**src/rtl/ifetch_unit_pkg.sv**
```systemverilog
// Shared definitions for the instruction-fetch slice: word width, NOP encoding and reset PC.
// Macros are defined only if the including build has not already supplied them.
`ifndef WORD_WIDTH
`define WORD_WIDTH 32
`endif
`ifndef INST_NOP
`define INST_NOP 32'h0000_0000
`endif
`ifndef IFETCH_RESET_PC
`define IFETCH_RESET_PC 32'h0000_0000
`endif

package ifetch_unit_pkg;

    localparam int                WORD_W           = `WORD_WIDTH;
    localparam logic [WORD_W-1:0] INST_NOP_WORD    = `INST_NOP;
    localparam logic [WORD_W-1:0] DEFAULT_RESET_PC = `IFETCH_RESET_PC;
    localparam int                PC_STEP          = 4;

    // A fetch target is legal only when word aligned.
    function automatic logic misaligned(input logic [1:0] lsb);
        return lsb != 2'b00;
    endfunction

endpackage

```
**src/rtl/ifetch_fifo.sv**
```systemverilog
// Synchronous FIFO holding fetched entries ({pc, inst} or {pc, inst, adel}); flush empties it in one edge.
// Head entry is read straight from the slot registers so a pushed word is visible the cycle after the push.
module ifetch_fifo #(
    parameter int DW    = 64,
    parameter int DEPTH = 2,
    localparam int AW   = $clog2(DEPTH),
    localparam int CW   = AW + 1
) (
    input  logic          clk,
    input  logic          rst,
    input  logic          flush,
    input  logic          push,
    input  logic [DW-1:0] push_data,
    input  logic          pop,
    output logic [DW-1:0] head_data,
    output logic [CW-1:0] count,
    output logic          empty
);

    logic [DEPTH-1:0][DW-1:0] slots;
    logic [AW-1:0]            wr_ptr_reg, wr_ptr_next;
    logic [AW-1:0]            rd_ptr_reg, rd_ptr_next;
    logic [CW-1:0]            count_reg, count_next;
    logic                     do_push, do_pop;

    assign do_push = push & ~flush;
    assign do_pop  = pop & ~flush & (count_reg != '0);

    for (genvar gi = 0; gi < DEPTH; gi++) begin : g_slot
        logic [DW-1:0] slot_reg;

        always_ff @(posedge clk) begin
            if (do_push && wr_ptr_reg == AW'(gi)) begin
                slot_reg <= push_data;
            end
        end

        assign slots[gi] = slot_reg;
    end

    always_comb begin
        wr_ptr_next = wr_ptr_reg;
        rd_ptr_next = rd_ptr_reg;
        count_next  = count_reg;
        if (flush) begin
            wr_ptr_next = '0;
            rd_ptr_next = '0;
            count_next  = '0;
        end else begin
            if (do_push) wr_ptr_next = wr_ptr_reg + AW'(1);
            if (do_pop)  rd_ptr_next = rd_ptr_reg + AW'(1);
            case ({do_push, do_pop})
                2'b10:   count_next = count_reg + CW'(1);
                2'b01:   count_next = count_reg - CW'(1);
                default: count_next = count_reg;
            endcase
        end
    end

    always_ff @(posedge clk) begin
        if (!rst) begin
            wr_ptr_reg <= '0;
            rd_ptr_reg <= '0;
            count_reg  <= '0;
        end else begin
            wr_ptr_reg <= wr_ptr_next;
            rd_ptr_reg <= rd_ptr_next;
            count_reg  <= count_next;
        end
    end

    assign head_data = slots[rd_ptr_reg];
    assign count     = count_reg;
    assign empty     = (count_reg == '0);

endmodule

```
**src/rtl/ifetch_unit.sv**
```systemverilog
// Instruction-fetch initiator: issues word reads to a 1-cycle imem, buffers responses, hands {pc, inst} to decode.
// Optional IFETCH_ALIGN_CHECK_EN: misaligned redirects halt fetch and deliver a single address-error marker.
module ifetch_unit
    import ifetch_unit_pkg::*;
#(
    parameter int           W        = WORD_W,
    parameter logic [W-1:0] RESET_PC = W'(DEFAULT_RESET_PC),
    parameter int           DEPTH    = 2
) (
    input  logic         clk,
    input  logic         rst,
    output logic [W-1:0] imem_addr,
    input  logic [W-1:0] imem_data,
    input  logic         redirect_valid,
    input  logic [W-1:0] redirect_pc,
    output logic         out_valid,
    input  logic         out_ready,
    output logic [W-1:0] out_pc,
    output logic [W-1:0] out_inst,
    output logic         out_adel
);

    localparam int CW = $clog2(DEPTH) + 1;
`ifdef IFETCH_ALIGN_CHECK_EN
    localparam int DW = 2 * W + 1;
`else
    localparam int DW = 2 * W;
`endif

    logic [W-1:0]  pc_reg, pc_next;
    logic [W-1:0]  req_pc_reg, req_pc_next;
    logic          inflight_reg, inflight_next;
    logic [W-1:0]  redirect_target;
    logic          halt, pop, issue, push, credit_ok, fifo_empty;
    logic [CW-1:0] occ;
    logic [CW:0]   credit_used;
    logic [DW-1:0] push_data, head_data;

    assign imem_addr = pc_reg;
    assign out_valid = ~fifo_empty;
    assign pop       = out_valid & out_ready & ~redirect_valid;

    // Every word in flight must already own a FIFO slot, so it can never be dropped.
    assign credit_used = {1'b0, occ} + (CW + 1)'(inflight_reg) - (CW + 1)'(pop);
    assign credit_ok   = credit_used < (CW + 1)'(DEPTH);
    assign issue       = ~halt & credit_ok & ~redirect_valid;

`ifdef IFETCH_ALIGN_CHECK_EN
    logic halt_reg, halt_next;
    logic marker_reg, marker_next;
    logic bad_target;

    assign bad_target      = misaligned(redirect_pc[1:0]);
    assign redirect_target = redirect_pc;
    assign halt            = halt_reg;
    assign push            = (inflight_reg | marker_reg) & ~redirect_valid;
    // While halted pc_reg still holds the faulting target, so it doubles as the marker PC.
    assign push_data       = marker_reg ? {pc_reg, INST_NOP_WORD, 1'b1}
                                        : {req_pc_reg, imem_data, 1'b0};

    always_comb begin
        halt_next   = halt_reg;
        marker_next = 1'b0;
        if (redirect_valid) begin
            halt_next   = bad_target;
            marker_next = bad_target;
        end
    end

    always_ff @(posedge clk) begin
        if (!rst) begin
            halt_reg   <= 1'b0;
            marker_reg <= 1'b0;
        end else begin
            halt_reg   <= halt_next;
            marker_reg <= marker_next;
        end
    end

    assign out_adel = out_valid & head_data[0];
    assign out_inst = out_valid ? head_data[W:1] : '0;
    assign out_pc   = out_valid ? head_data[2*W:W+1] : '0;
`else
    assign redirect_target = redirect_pc & ~W'(3);
    assign halt            = 1'b0;
    assign push            = inflight_reg & ~redirect_valid;
    assign push_data       = {req_pc_reg, imem_data};

    assign out_adel = 1'b0;
    assign out_inst = out_valid ? head_data[W-1:0] : '0;
    assign out_pc   = out_valid ? head_data[2*W-1:W] : '0;
`endif

    always_comb begin
        pc_next       = pc_reg;
        req_pc_next   = req_pc_reg;
        inflight_next = 1'b0;
        if (redirect_valid) begin
            pc_next = redirect_target;
        end else if (issue) begin
            inflight_next = 1'b1;
            req_pc_next   = pc_reg;
            pc_next       = pc_reg + W'(PC_STEP);
        end
    end

    always_ff @(posedge clk) begin
        if (!rst) begin
            pc_reg       <= RESET_PC;
            req_pc_reg   <= '0;
            inflight_reg <= 1'b0;
        end else begin
            pc_reg       <= pc_next;
            req_pc_reg   <= req_pc_next;
            inflight_reg <= inflight_next;
        end
    end

    ifetch_fifo #(
        .DW    (DW),
        .DEPTH (DEPTH)
    ) u_fifo (
        .clk       (clk),
        .rst       (rst),
        .flush     (redirect_valid),
        .push      (push),
        .push_data (push_data),
        .pop       (pop),
        .head_data (head_data),
        .count     (occ),
        .empty     (fifo_empty)
    );

endmodule

```
**config.mk**
```make
export PLATFORM = asap7
export DESIGN_NAME = ifetch_unit
export DESIGN_NICKNAME = d
export VERILOG_FILES = /design/src/rtl/ifetch_unit_pkg.sv /design/src/rtl/ifetch_fifo.sv /design/src/rtl/ifetch_unit.sv
export SDC_FILE = /design/constraint.sdc
export NUM_CORES = 1
export LEC_CHECK = 0
export BUFFER_PORTS_ARGS = -buffer_cell BUFx2_ASAP7_75t_R
export CAP_MARGIN = 40
export CELL_PAD_IN_SITES_DETAIL_PLACEMENT = 0
export CELL_PAD_IN_SITES_GLOBAL_PLACEMENT = 1
export CORE_MARGIN = 1.2
export CORE_UTILIZATION = 48
export CORNER = BC
export CTS_CLUSTER_DIAMETER = 50
export CTS_CLUSTER_SIZE = 30
export DETAILED_ROUTE_END_ITERATION = 10
export PLACE_DENSITY_LB_ADDON = 0.1
export SYNTH_ARGS = -nofsm -noshare
export SYNTH_HDL_FRONTEND = slang
export SYNTH_SLANG_ARGS = --single-unit
```
**constraint.sdc**
```tcl
# times in ps, capacitances in fF
create_clock -name clk -period 320 [get_ports clk]
set_input_delay 16 -clock clk [delete_from_list [all_inputs] [get_ports clk]]
set_output_delay 16 -clock clk [all_outputs]
set_load 1 [all_outputs]
```
==> flow_summary.yaml, run 1 <==
drt:
  dr.pass1.iters: 4
  wl_m3_um: 1251
  m4RoutedLength_um: 260
  vias: 9824
  viasPerCell: 6.743
  wire_per_inst_um: 1.879
  ant_nets: 0
  wl_m2_um: 1150
  route.detailed.drc: 0
  first_iter_violations: 214
  drt-total-wl_um: 2737
clock_tree:
  htreeDepth: 4
  path_clk_slew_ps: 15
  clock-root-buffer: "BUFx4"
  clkSinkCount: 189
  cts_tree: "done"
  numCtsBuffers: 17
  cts_buffer_depth: 2
  clk_latency_ps: 65
yosys:
  synth_compound_area_share_pct: 26.65
  avgSynthCellArea_um2: 0.1279
  synth_xor_area_share_pct: 0.6307
  yosys_warnings: 1
  ys_ff_latch: 189
  synth-main-ff-cell: "DFFHQNx1"
  syn_area_um2: 127.1
  netlist_instances: 994
  synth.distinct_cells: 27
  synthArstFlopShare_pct: 0
  ys_seq_area_share_pct: 43.35
  synthSimpleGateAreaFrac_pct: 20.79
  synthAdderAreaFrac_pct: 0
  synth_comb_area_leader: "compound AO/OA/AOI/OAI gates"
setup_path:
  worstPathMaxFanout: 50
  slowest_delay_ps: 81
  cp-start-kind: "flop"
  cp.required_ps: 304
  rr_worst_depth: 5
  crit_slowest_cell: "DFFHQNx3"
  critPathCaptureType: "output port"
  crit_path_start: "u_fifo.rd_ptr_reg"
  reg2reg_slack_ps: 78
  crit_arrival_ps: 260
  r2r_end: "imem_addr[31]"
  rr_startpoint: "imem_addr[5]"
  crit_chain: "BUFx6f, NAND2x1, OA211x2, BUFx2"
  crit_type: "flop to output port"
place:
  gp_congestion: 0.5427
  hpwl_um: 1792
  io_buffers: 158
layout:
  layout-drive-gt1-share_pct: 50.41
  fillers: 1434
  largest_register_ff_count: 124
  antennaDiodeCount: 0
  syn_to_final_growth_pct: 25.84
  fin_nets: 1394
  fin_util_pct: 61.99
sta:
  finalCriticalPeriod_ps: 276.3
  rsz0062_at_grt: "false"
  fin_skew_ps: 5.680
  hold_violations: 0
  finalSetupViolations: 0
  drv_slew: 0
  fin_crit_sh_pct: 86.36
  fmax_ghz: 3.619
  relSlewSlack_pct: 54.64
  holdWs_ps: 2.219
  tightest_slew_ps: 145.2
  setup-tns-final_ps: 0
grt:
  grt_pass1_vias: 9019
  grtUsageTotal_pct: 9.468
  grt-ovfl-total: 0
  grt_max_degree: 51
  grt_pass1_wl_um: 4351
min_path:
  whs_path_depth: 5
  hp-start: "imem_data[24]"
  hp-class: "primary input to flop"
  holdPathEnd: "u_fifo.g_slot[1].slot_reg[24]"
pwr:
  p_sw_w: 0.0006674
  power.internal_w: 0.001782
  pwr-share-clk_pct: 31.3
  ir_drop_uv: 5970
  p_sw_share_pct: 27.25
  p_leak_nw: 101.8
  power_frac_comb_pct: 19.6
  power_density_nw_per_um2: 15310
  p_seq_share_pct: 49.1
floorplanning:
  core_um2: 258.1
  die_h_um: 18.67
  dieArea_um2: 348.7
  ios: 166
  rows: 59
  start_util_pct: 49.27
  die_x_um: 18.67
outcome:
  status: "finished, final reports clean"
run:
  cap_viol_max_count: 0
-- kinds of logic (layout without fill, tap and decap cells) --
| group | after synthesis | count (layout) |
|---|---|---|
| DFF | 189 | 189 |
| other | 1 | 5 |
| xor gates and xnor gates | 5 | 5 |
| buffers and inverters | 189 | 530 |
| and+or+nand+nor | 296 | 296 |
| AOI/OAI and AO/OA | 314 | 314 |
-- layer usage --
metal  vias up  share of wire, %  global-route usage [%]
M1        4001                 -                       -
M2        5216                42                   23.28
M3         520                46                   18.29
M4          87               9.5                   2.622
M5           0               2.7                   2.108
M6           0                 0                       0
M7           -                 0                       0
-- stage by stage --
step | instances | cell area (um2) | setup slack [ps] | power [W]
finish | 1457 | 160.0 | 43.66 | 0.002449
global route | 1457 | 160.0 | 39.60 | 0.002519
floorplan | 998 | 127.3 | 110.5 | 0.001562
detailed placement | 1207 | 138.1 | 79.34 | 0.001632
global placement | 1207 | 138.1 | 80.62 | 0.001629
CTS | 1443 | 159.0 | 51.07 | 0.002457
-- how the worst max path moves through the flow --
stage	endpoint	cells past startpoint	slack, ps
finish	out_inst[28]	4	44
global placement	imem_addr[28]	6	81
detailed placement	imem_addr[28]	6	79
floorplan	imem_addr[16]	6	111
global route	out_inst[28]	4	40
CTS	out_pc[16]	4	51
-- power groups by stage --
stage	clock, W	combinational, W	sequential [W]
after floorplan	0	0.000342	0.00122
after global placement	0	0.000399	0.00123
after detailed placement	0	0.000401	0.00123
after CTS	0.000776	0.000477	0.00120
after global routing	0.000801	0.000509	0.00121
final	0.000766	0.000481	0.00120
-- Yosys cell counts (all sizes together) (4+ instances only) --
| master | instances | share of area (%) |
|---|---|---|
| BUF | 86 | 5.0 |
| OA21 | 68 | 5.5 |
| AOI21 | 30 | 2.8 |
| NOR2 | 44 | 3.0 |
| OR3 | 18 | 1.3 |
| OAI21 | 7 | 0.64 |
| INV | 103 | 3.5 |
| AND3 | 10 | 0.69 |
| AO21 | 76 | 5.2 |
| DFFHQN | 189 | 43 |
| AO32 | 17 | 1.6 |
| OA211 | 100 | 9.2 |
| AND2 | 68 | 4.7 |
| OR4 | 19 | 1.5 |
| NAND2 | 131 | 9.0 |
| XNOR2 | 4 | 0.50 |
| AO22 | 10 | 1.0 |
-- what timing repair did --
action,4_1_cts,5_1_grt
endpoints found under the hold margin,97,14
setup buffers,0,0
resized for setup,0,0
hold buffers,204,14
-- worst max-delay path, delay by kind of cell, from the launching register on --
kind                   cells  cell delay, ps
AOI/OAI and AO/OA          1              22
buffers and inverters      2              50
DFF                        1              81
and+or+nand+nor            1              21
-- placed cells by master (no fill, tap or decap), types with 19 or more instances in the layout --
cell type    n
NOR2x1      44
DFFHQNx1   188
OA211x2    100
NAND2x1    131
AO21x1      76
OA21x2      68
AND2x2      68
AOI21x1     30
OR4x1       19
INVx1      103
BUFx2      376
-- cell type report --
type	instances	area (um2)	share of cell area, %
Multi-Input combinational cell	615	61.16	38.23
Sequential cell	189	55.14	34.47
Timing Repair Buffer	395	29.48	18.43
Inverter	103	4.505	2.816
Clock buffer	20	4.039	2.524
Tap cell	118	3.441	2.151
Clock inverter	12	1.997	1.249
Tie cell	5	0.2187	0.1367
Power figures use the tool's default switching activity.
==> inputs of run 2 (changes only) <==
--- a/config.mk
+++ b/config.mk
@@ -9,13 +9,13 @@
 export CAP_MARGIN = 40
 export CELL_PAD_IN_SITES_DETAIL_PLACEMENT = 0
 export CELL_PAD_IN_SITES_GLOBAL_PLACEMENT = 1
-export CORE_MARGIN = 1.2
 export CORE_UTILIZATION = 48
 export CORNER = BC
 export CTS_CLUSTER_DIAMETER = 50
-export CTS_CLUSTER_SIZE = 30
+export CTS_CLUSTER_SIZE = 20
 export DETAILED_ROUTE_END_ITERATION = 10
 export PLACE_DENSITY_LB_ADDON = 0.1
+export SKIP_LAST_GASP = 1
 export SYNTH_ARGS = -nofsm -noshare
 export SYNTH_HDL_FRONTEND = slang
 export SYNTH_SLANG_ARGS = --single-unit
==> run 2 against run 1 <==
Register-to-register slack about the same. Final area decreased by 0.20%. Utilization decreased by 0.12 points. Largest cell class unchanged. Largest power group unchanged. Highest routed layer unchanged.
==> flow_summary.yaml, run 2 (synthesis results as in run 1) <==
drt:
  wire_per_inst_um: 1.872
  route.detailed.drc: 0
  dr.pass1.iters: 4
  drt-total-wl_um: 2707
  vias: 9597
  first_iter_violations: 125
  viasPerCell: 6.637
  ant_nets: 0
place:
  dp_slack_ps: 78.49
  io_buffers: 158
  gp_congestion: 0.5360
  placed_area_um2: 138.1
  hpwl_um: 1781
sta:
  finalSetupViolations: 0
  fin_crit_sh_pct: 86.24
  finalCriticalPeriod_ps: 276.0
  tightest_slew_ps: 152.5
  worst_slack_ps: 44.02
  hold_violations: 0
  setup-tns-final_ps: 0
  drv_slew: 0
  relSlewSlack_pct: 52.34
  rsz0062_at_grt: "false"
  fmax_ghz: 3.624
  fin_skew_ps: 5.137
setup_path:
  crit_slowest_cell: "DFFHQNx1"
  worstPathMaxFanout: 46
  endpoint: "out_pc[20]"
  r2r_end: "imem_addr[31]"
  cp.required_ps: 304
  rr_worst_depth: 5
  crit_path_start: "u_fifo.count[1]"
  critPathCaptureType: "output port"
  rr_startpoint: "imem_addr[9]"
  crit_chain: "NAND2x1, BUFx6f, OA211x2, BUFx2"
  crit_type: "flop to output port"
  path_delay_family: "flip-flops"
  worst-path-stages: 4
  crit_buf_inv: 2
  reg2reg_slack_ps: 78
  crit_arrival_ps: 260
  slowest_delay_ps: 55
  cp-start-kind: "flop"
clock_tree:
  clkSinkCount: 189
  path_clk_slew_ps: 16
  numCtsBuffers: 17
  htreeDepth: 4
  clk_latency_ps: 64
  clock-root-buffer: "BUFx4"
  cts_buffer_depth: 2
  cts_tree: "done"
floorplanning:
  rows: 59
  ios: 166
  die_h_um: 18.27
  dieArea_um2: 333.9
  core_um2: 258.1
  die_x_um: 18.27
  start_util_pct: 49.27
outcome:
  status: "finished, final reports clean"
grt:
  grt_pass1_wl_um: 4243
  grtUsageTotal_pct: 9.538
  grt-ovfl-total: 0
  grt_pass1_vias: 8776
  grt_max_degree: 51
pwr:
  power.total_w: 0.002460
  power_density_nw_per_um2: 15410
  ir_drop_uv: 5591
  p_leak_nw: 101.6
run:
  cap_viol_max_count: 0
layout:
  antennaDiodeCount: 0
  largest_register_ff_count: 124
  syn_to_final_growth_pct: 25.58
  fin_util_pct: 61.87
  fin_nets: 1383
  layout_common_cells: "367 x BUFx2, 188 x DFFHQNx1, 131 x NAND2x1, 103 x INVx1, 100 x OA211x2"
  layout-drive-gt1-share_pct: 50.00
  final_common_cell: "BUFx2"
  stdcell_area_um2: 159.7
min_path:
  hp-class: "primary input to flop"
[run 2: worst register-to-register path, stage by stage, from the launching register on]
cell	delay (ps)
DFFHQNx1	51
OR4x1	42
OR3x2	47
OR4x1	48
OA211x2	28
AO221x1	22
[run 2: worst min path at each step]
stage	endpoint	slack (ps)	cells past startpoint	start
final	imem_addr[16]	2	5	redirect_pc[16]
after global routing	u_fifo.g_slot[1].slot_reg[30]	0.03	5	imem_data[30]
after CTS	u_fifo.g_slot[1].slot_reg[4]	0.05	5	imem_data[4]
after detailed placement	u_fifo.g_slot[1].slot_reg[21]	33	2	imem_data[21]
after global placement	u_fifo.g_slot[0].slot_reg[5]	33	2	imem_data[5]
after floorplan	u_fifo.g_slot[1].slot_reg[0]	20	1	imem_data[0]
[run 2: final cells by class]
cell class | instances | area [um2]
fill | 1461 | 98.40
multi-input combinational | 615 | 61.16
sequential | 189 | 55.14
timing repair buffer | 384 | 28.82
inverter | 103 | 4.505
clock buffer | 21 | 4.155
tap | 118 | 3.441
clock inverter | 11 | 2.216
tie | 5 | 0.2187
[run 2: power breakdown]
group	internal (W)	total, W	switching (W)
logic	0.000288	0.000478	0.000189
clock network	0.000393	0.000780	0.000387
registers	0.00111	0.00120	0.0000972
[run 2: repair_timing]
item                                   in CTS  in global routing
hold buffers                              200                  9
setup buffers                               0                  0
gates resized for setup                     0                  0
endpoints found under the hold margin      96                  9
[run 2: metal layers]
metal	vias up	GRT usage, %	wire length, um
M1	3979	-	-
M2	5126	23.38	1168
M3	408	18.60	1275
M4	84	2.570	197
M5	0	2.047	66
M6	0	0	0
M7	-	0	0
[run 2: metrics by stage]
step	hold slack (ps)	instances
after global routing	0.02628	1446
after global placement	32.72	1205
after CTS	0.05015	1437
final	1.531	1446
after detailed placement	32.81	1205
after floorplan	19.58	998
==> inputs of run 3 (changes only) <==
--- a/config.mk
+++ b/config.mk
@@ -9,8 +9,9 @@
 export CAP_MARGIN = 40
 export CELL_PAD_IN_SITES_DETAIL_PLACEMENT = 0
 export CELL_PAD_IN_SITES_GLOBAL_PLACEMENT = 1
-export CORE_UTILIZATION = 48
+export CORE_UTILIZATION = 50
 export CORNER = BC
+export CTS_BUF_LIST = BUFx8_ASAP7_75t_R
 export CTS_CLUSTER_DIAMETER = 50
 export CTS_CLUSTER_SIZE = 20
 export DETAILED_ROUTE_END_ITERATION = 10
@@ -18,4 +19,6 @@
 export SKIP_LAST_GASP = 1
 export SYNTH_ARGS = -nofsm -noshare
 export SYNTH_HDL_FRONTEND = slang
+export SYNTH_HIERARCHICAL = 1
+export SYNTH_MINIMUM_KEEP_SIZE = 0
 export SYNTH_SLANG_ARGS = --single-unit
==> run 3 against run 2 <==
Clock skew fell by 0.71 ps. Clock power is 15% lower. Register-to-register slack worse by 16 ps. First-iteration DRC count up 96%. Non-clock buffer count shrank 110. Area after synthesis grew 10%. Clock-buffer cell count decreased by 3. Wire length down 5.1%. Combinational power grew 4.6%. Final area increased by 0.99%. Maximum frequency down 1.9%. Via count is 0.29% lower. Critical path type unchanged. Largest cell class unchanged.
==> flow_summary.yaml, run 3 <==
outcome:
  status: "finished, final reports clean"
setup_path:
  worst-path-stages: 5
  reg2reg_slack_ps: 62
  r2r_end: "imem_addr[24]"
  critPathCaptureType: "output port"
  path_delay_family: "flip-flops"
  crit_slowest_cell: "DFFHQNx3"
  crit_chain: "BUFx3, NAND2x1, OA21x2, AND2x2, BUFx2"
  slowest_delay_ps: 86
  crit_type: "flop to output port"
  worstPathMaxFanout: 37
  cp-start-kind: "flop"
  rr_worst_depth: 7
  crit_buf_inv: 2
  cp.required_ps: 304
  rr_startpoint: "imem_addr[2]"
  crit_arrival_ps: 265
layout:
  final_common_cell: "BUFx2"
  multi_input_area_um2: 68.93
  layout_common_cells: "257 x BUFx2, 192 x DFFHQNx1, 144 x NOR2x1, 142 x INVx1, 112 x AO21x2"
  syn_to_final_growth_pct: 14.80
  fillers: 1595
  largest_register_ff_count: 128
  layout-drive-gt1-share_pct: 48.00
  seqCellArea_um2: 56.31
  antennaDiodeCount: 0
  fin_nets: 1403
yosys:
  yosys-top-cells-count: "193 x DFFHQNx1, 144 x NOR2x1, 141 x INVx1"
  avgSynthCellArea_um2: 0.1257
  yosys_warnings: 33
  synth_comb_area_leader: "compound AO/OA/AOI/OAI gates"
  syn_area_um2: 140.4
  yosys.cell_count.top_type: "DFFHQNx1"
  netlist_instances: 1117
  synth-main-ff-cell: "DFFHQNx1"
  synthAdderAreaFrac_pct: 0
  synth.top_cell.area_share_pct: 40.07
  synth.distinct_cells: 41
  synthTopCellsByArea: "DFFHQNx1 40%, NOR2x1 9.0%, AO21x2 8.1%"
  synthArstFlopShare_pct: 0
  synth_xor_area_share_pct: 0.5710
  synth_compound_area_share_pct: 25.83
  ys_ff_latch: 193
  synth_top_area_cell: "DFFHQNx1"
  ys_seq_area_share_pct: 40.07
  synthSimpleGateAreaFrac_pct: 22.68
place:
  hpwl_um: 1720
  gp_congestion: 0.5105
  io_buffers: 160
clock_tree:
  postCtsSetupBuffers: 0
  hold_buffers: 93
  clock-root-buffer: "BUFx8"
  clk_latency_ps: 50
  cts_tree: "done"
  path_clk_slew_ps: 17
  clkSinkCount: 193
  cts_buffer_depth: 2
  post_cts_resized: 0
  htreeDepth: 4
  numCtsBuffers: 17
drt:
  drt-total-wl_um: 2568
  vias: 9569
  ant_nets: 0
  first_iter_violations: 245
  viasPerCell: 6.510
  wire_per_inst_um: 1.747
  route.detailed.drc: 0
  dr.pass1.iters: 3
sta:
  holdWs_ps: 2.385
  finalSetupViolations: 0
  drv_slew: 0
  fmax_ghz: 3.554
  tightest_slew_ps: 165.7
  rsz0062_at_grt: "false"
  setup-tns-final_ps: 0
  hold_violations: 0
  fin_crit_sh_pct: 87.94
  fin_skew_ps: 4.427
  finalCriticalPeriod_ps: 281.4
  relSlewSlack_pct: 48.23
grt:
  grt_max_degree: 71
  grt_pass1_vias: 8687
  grt-ovfl-total: 0
  grtUsageTotal_pct: 8.888
  grt_pass1_wl_um: 4137
min_path:
  hp-start: "imem_data[4]"
  whs_path_depth: 4
  holdPathEnd: "u_fifo/g_slot[1].slot_reg[4]"
  hp-class: "primary input to flop"
pwr:
  power_frac_comb_pct: 21.2
  power_density_nw_per_um2: 14600
  pwr-share-clk_pct: 28.1
  p_seq_share_pct: 50.7
  ir_drop_uv: 6490
  p_leak_nw: 100.1
  power.internal_w: 0.001704
  p_sw_share_pct: 27.60
  p_sw_w: 0.0006497
floorplanning:
  ios: 166
  start_util_pct: 51.11
  rows: 61
  dieArea_um2: 351.9
  die_x_um: 18.76
  core_um2: 274.8
  die_h_um: 18.76
run:
  cap_viol_max_count: 0
run 3: worst max-delay path by stage:
stage / slack, ps / start / to
3_5_place_dp: 61 / imem_addr[2] / imem_addr[24]
3_3_place_gp: 62 / imem_addr[2] / imem_addr[24]
5_1_grt: 29 / u_fifo/rd_ptr_reg / out_inst[4]
2_1_floorplan: 71 / imem_addr[2] / imem_addr[30]
6_report: 39 / u_fifo/rd_ptr_reg / out_inst[6]
4_1_cts: 41 / u_fifo/rd_ptr_reg / out_inst[6]
run 3: final cells by class:
cell class	instances	area share, %
flip-flops and latches	193	34.92
clock buffers	18	1.953
multi-input cells	701	42.75
repair buffers	274	12.72
inverters	141	3.825
well taps	122	2.206
clock inverters	14	1.429
tie cells	7	0.1899
run 3: metal layers:
layer	GRT usage (%)	wire, um	vias to the layer above
M4	3.037	202	79
M5	2.188	75	0
M3	15.94	1108	394
M1	-	-	4082
M6	0	0	0
M2	22.67	1182	5014
M7	0	0	-
run 3: logic make-up (layout without fill, tap and decap cells):
logic type	count (synthesis)	after routing
AOI/OAI and AO/OA	341	341
xor gates and xnor gates	5	5
buffers and inverters	222	447
DFF	193	193
other	1	7
and+or+nand+nor	355	355
run 3: power groups by stage:
stage	clock, W	combinational (W)	sequential [W]
floorplan	0	0.000422	0.00122
global placement	0	0.000472	0.00122
detailed placement	0	0.000474	0.00122
CTS	0.000671	0.000501	0.00119
global route	0.000697	0.000525	0.00120
finish	0.000660	0.000500	0.00119
run 3: per-stage QoR:
| stage | cell area, um2 | utilization [%] | total power, W | std cells | setup slack [ps] |
|---|---|---|---|---|---|
| floorplan | 140.7 | - | 0.001640 | 1123 | 70.87 |
| global placement | 148.7 | 54.11 | 0.001696 | 1341 | 62.08 |
| detailed placement | 148.7 | 54.11 | 0.001699 | 1341 | 61.05 |
| CTS | 160.9 | 58.57 | 0.002367 | 1466 | 40.90 |
| global route | 161.2 | 58.67 | 0.002423 | 1470 | 29.45 |
| finish | 161.2 | 58.67 | 0.002354 | 1470 | 38.59 |
run 3: tightest hold or removal path, stage by stage:
cell and delay, ps:
BUFx2 10, BUFx2 12, BUFx2 13, AO21x1 14
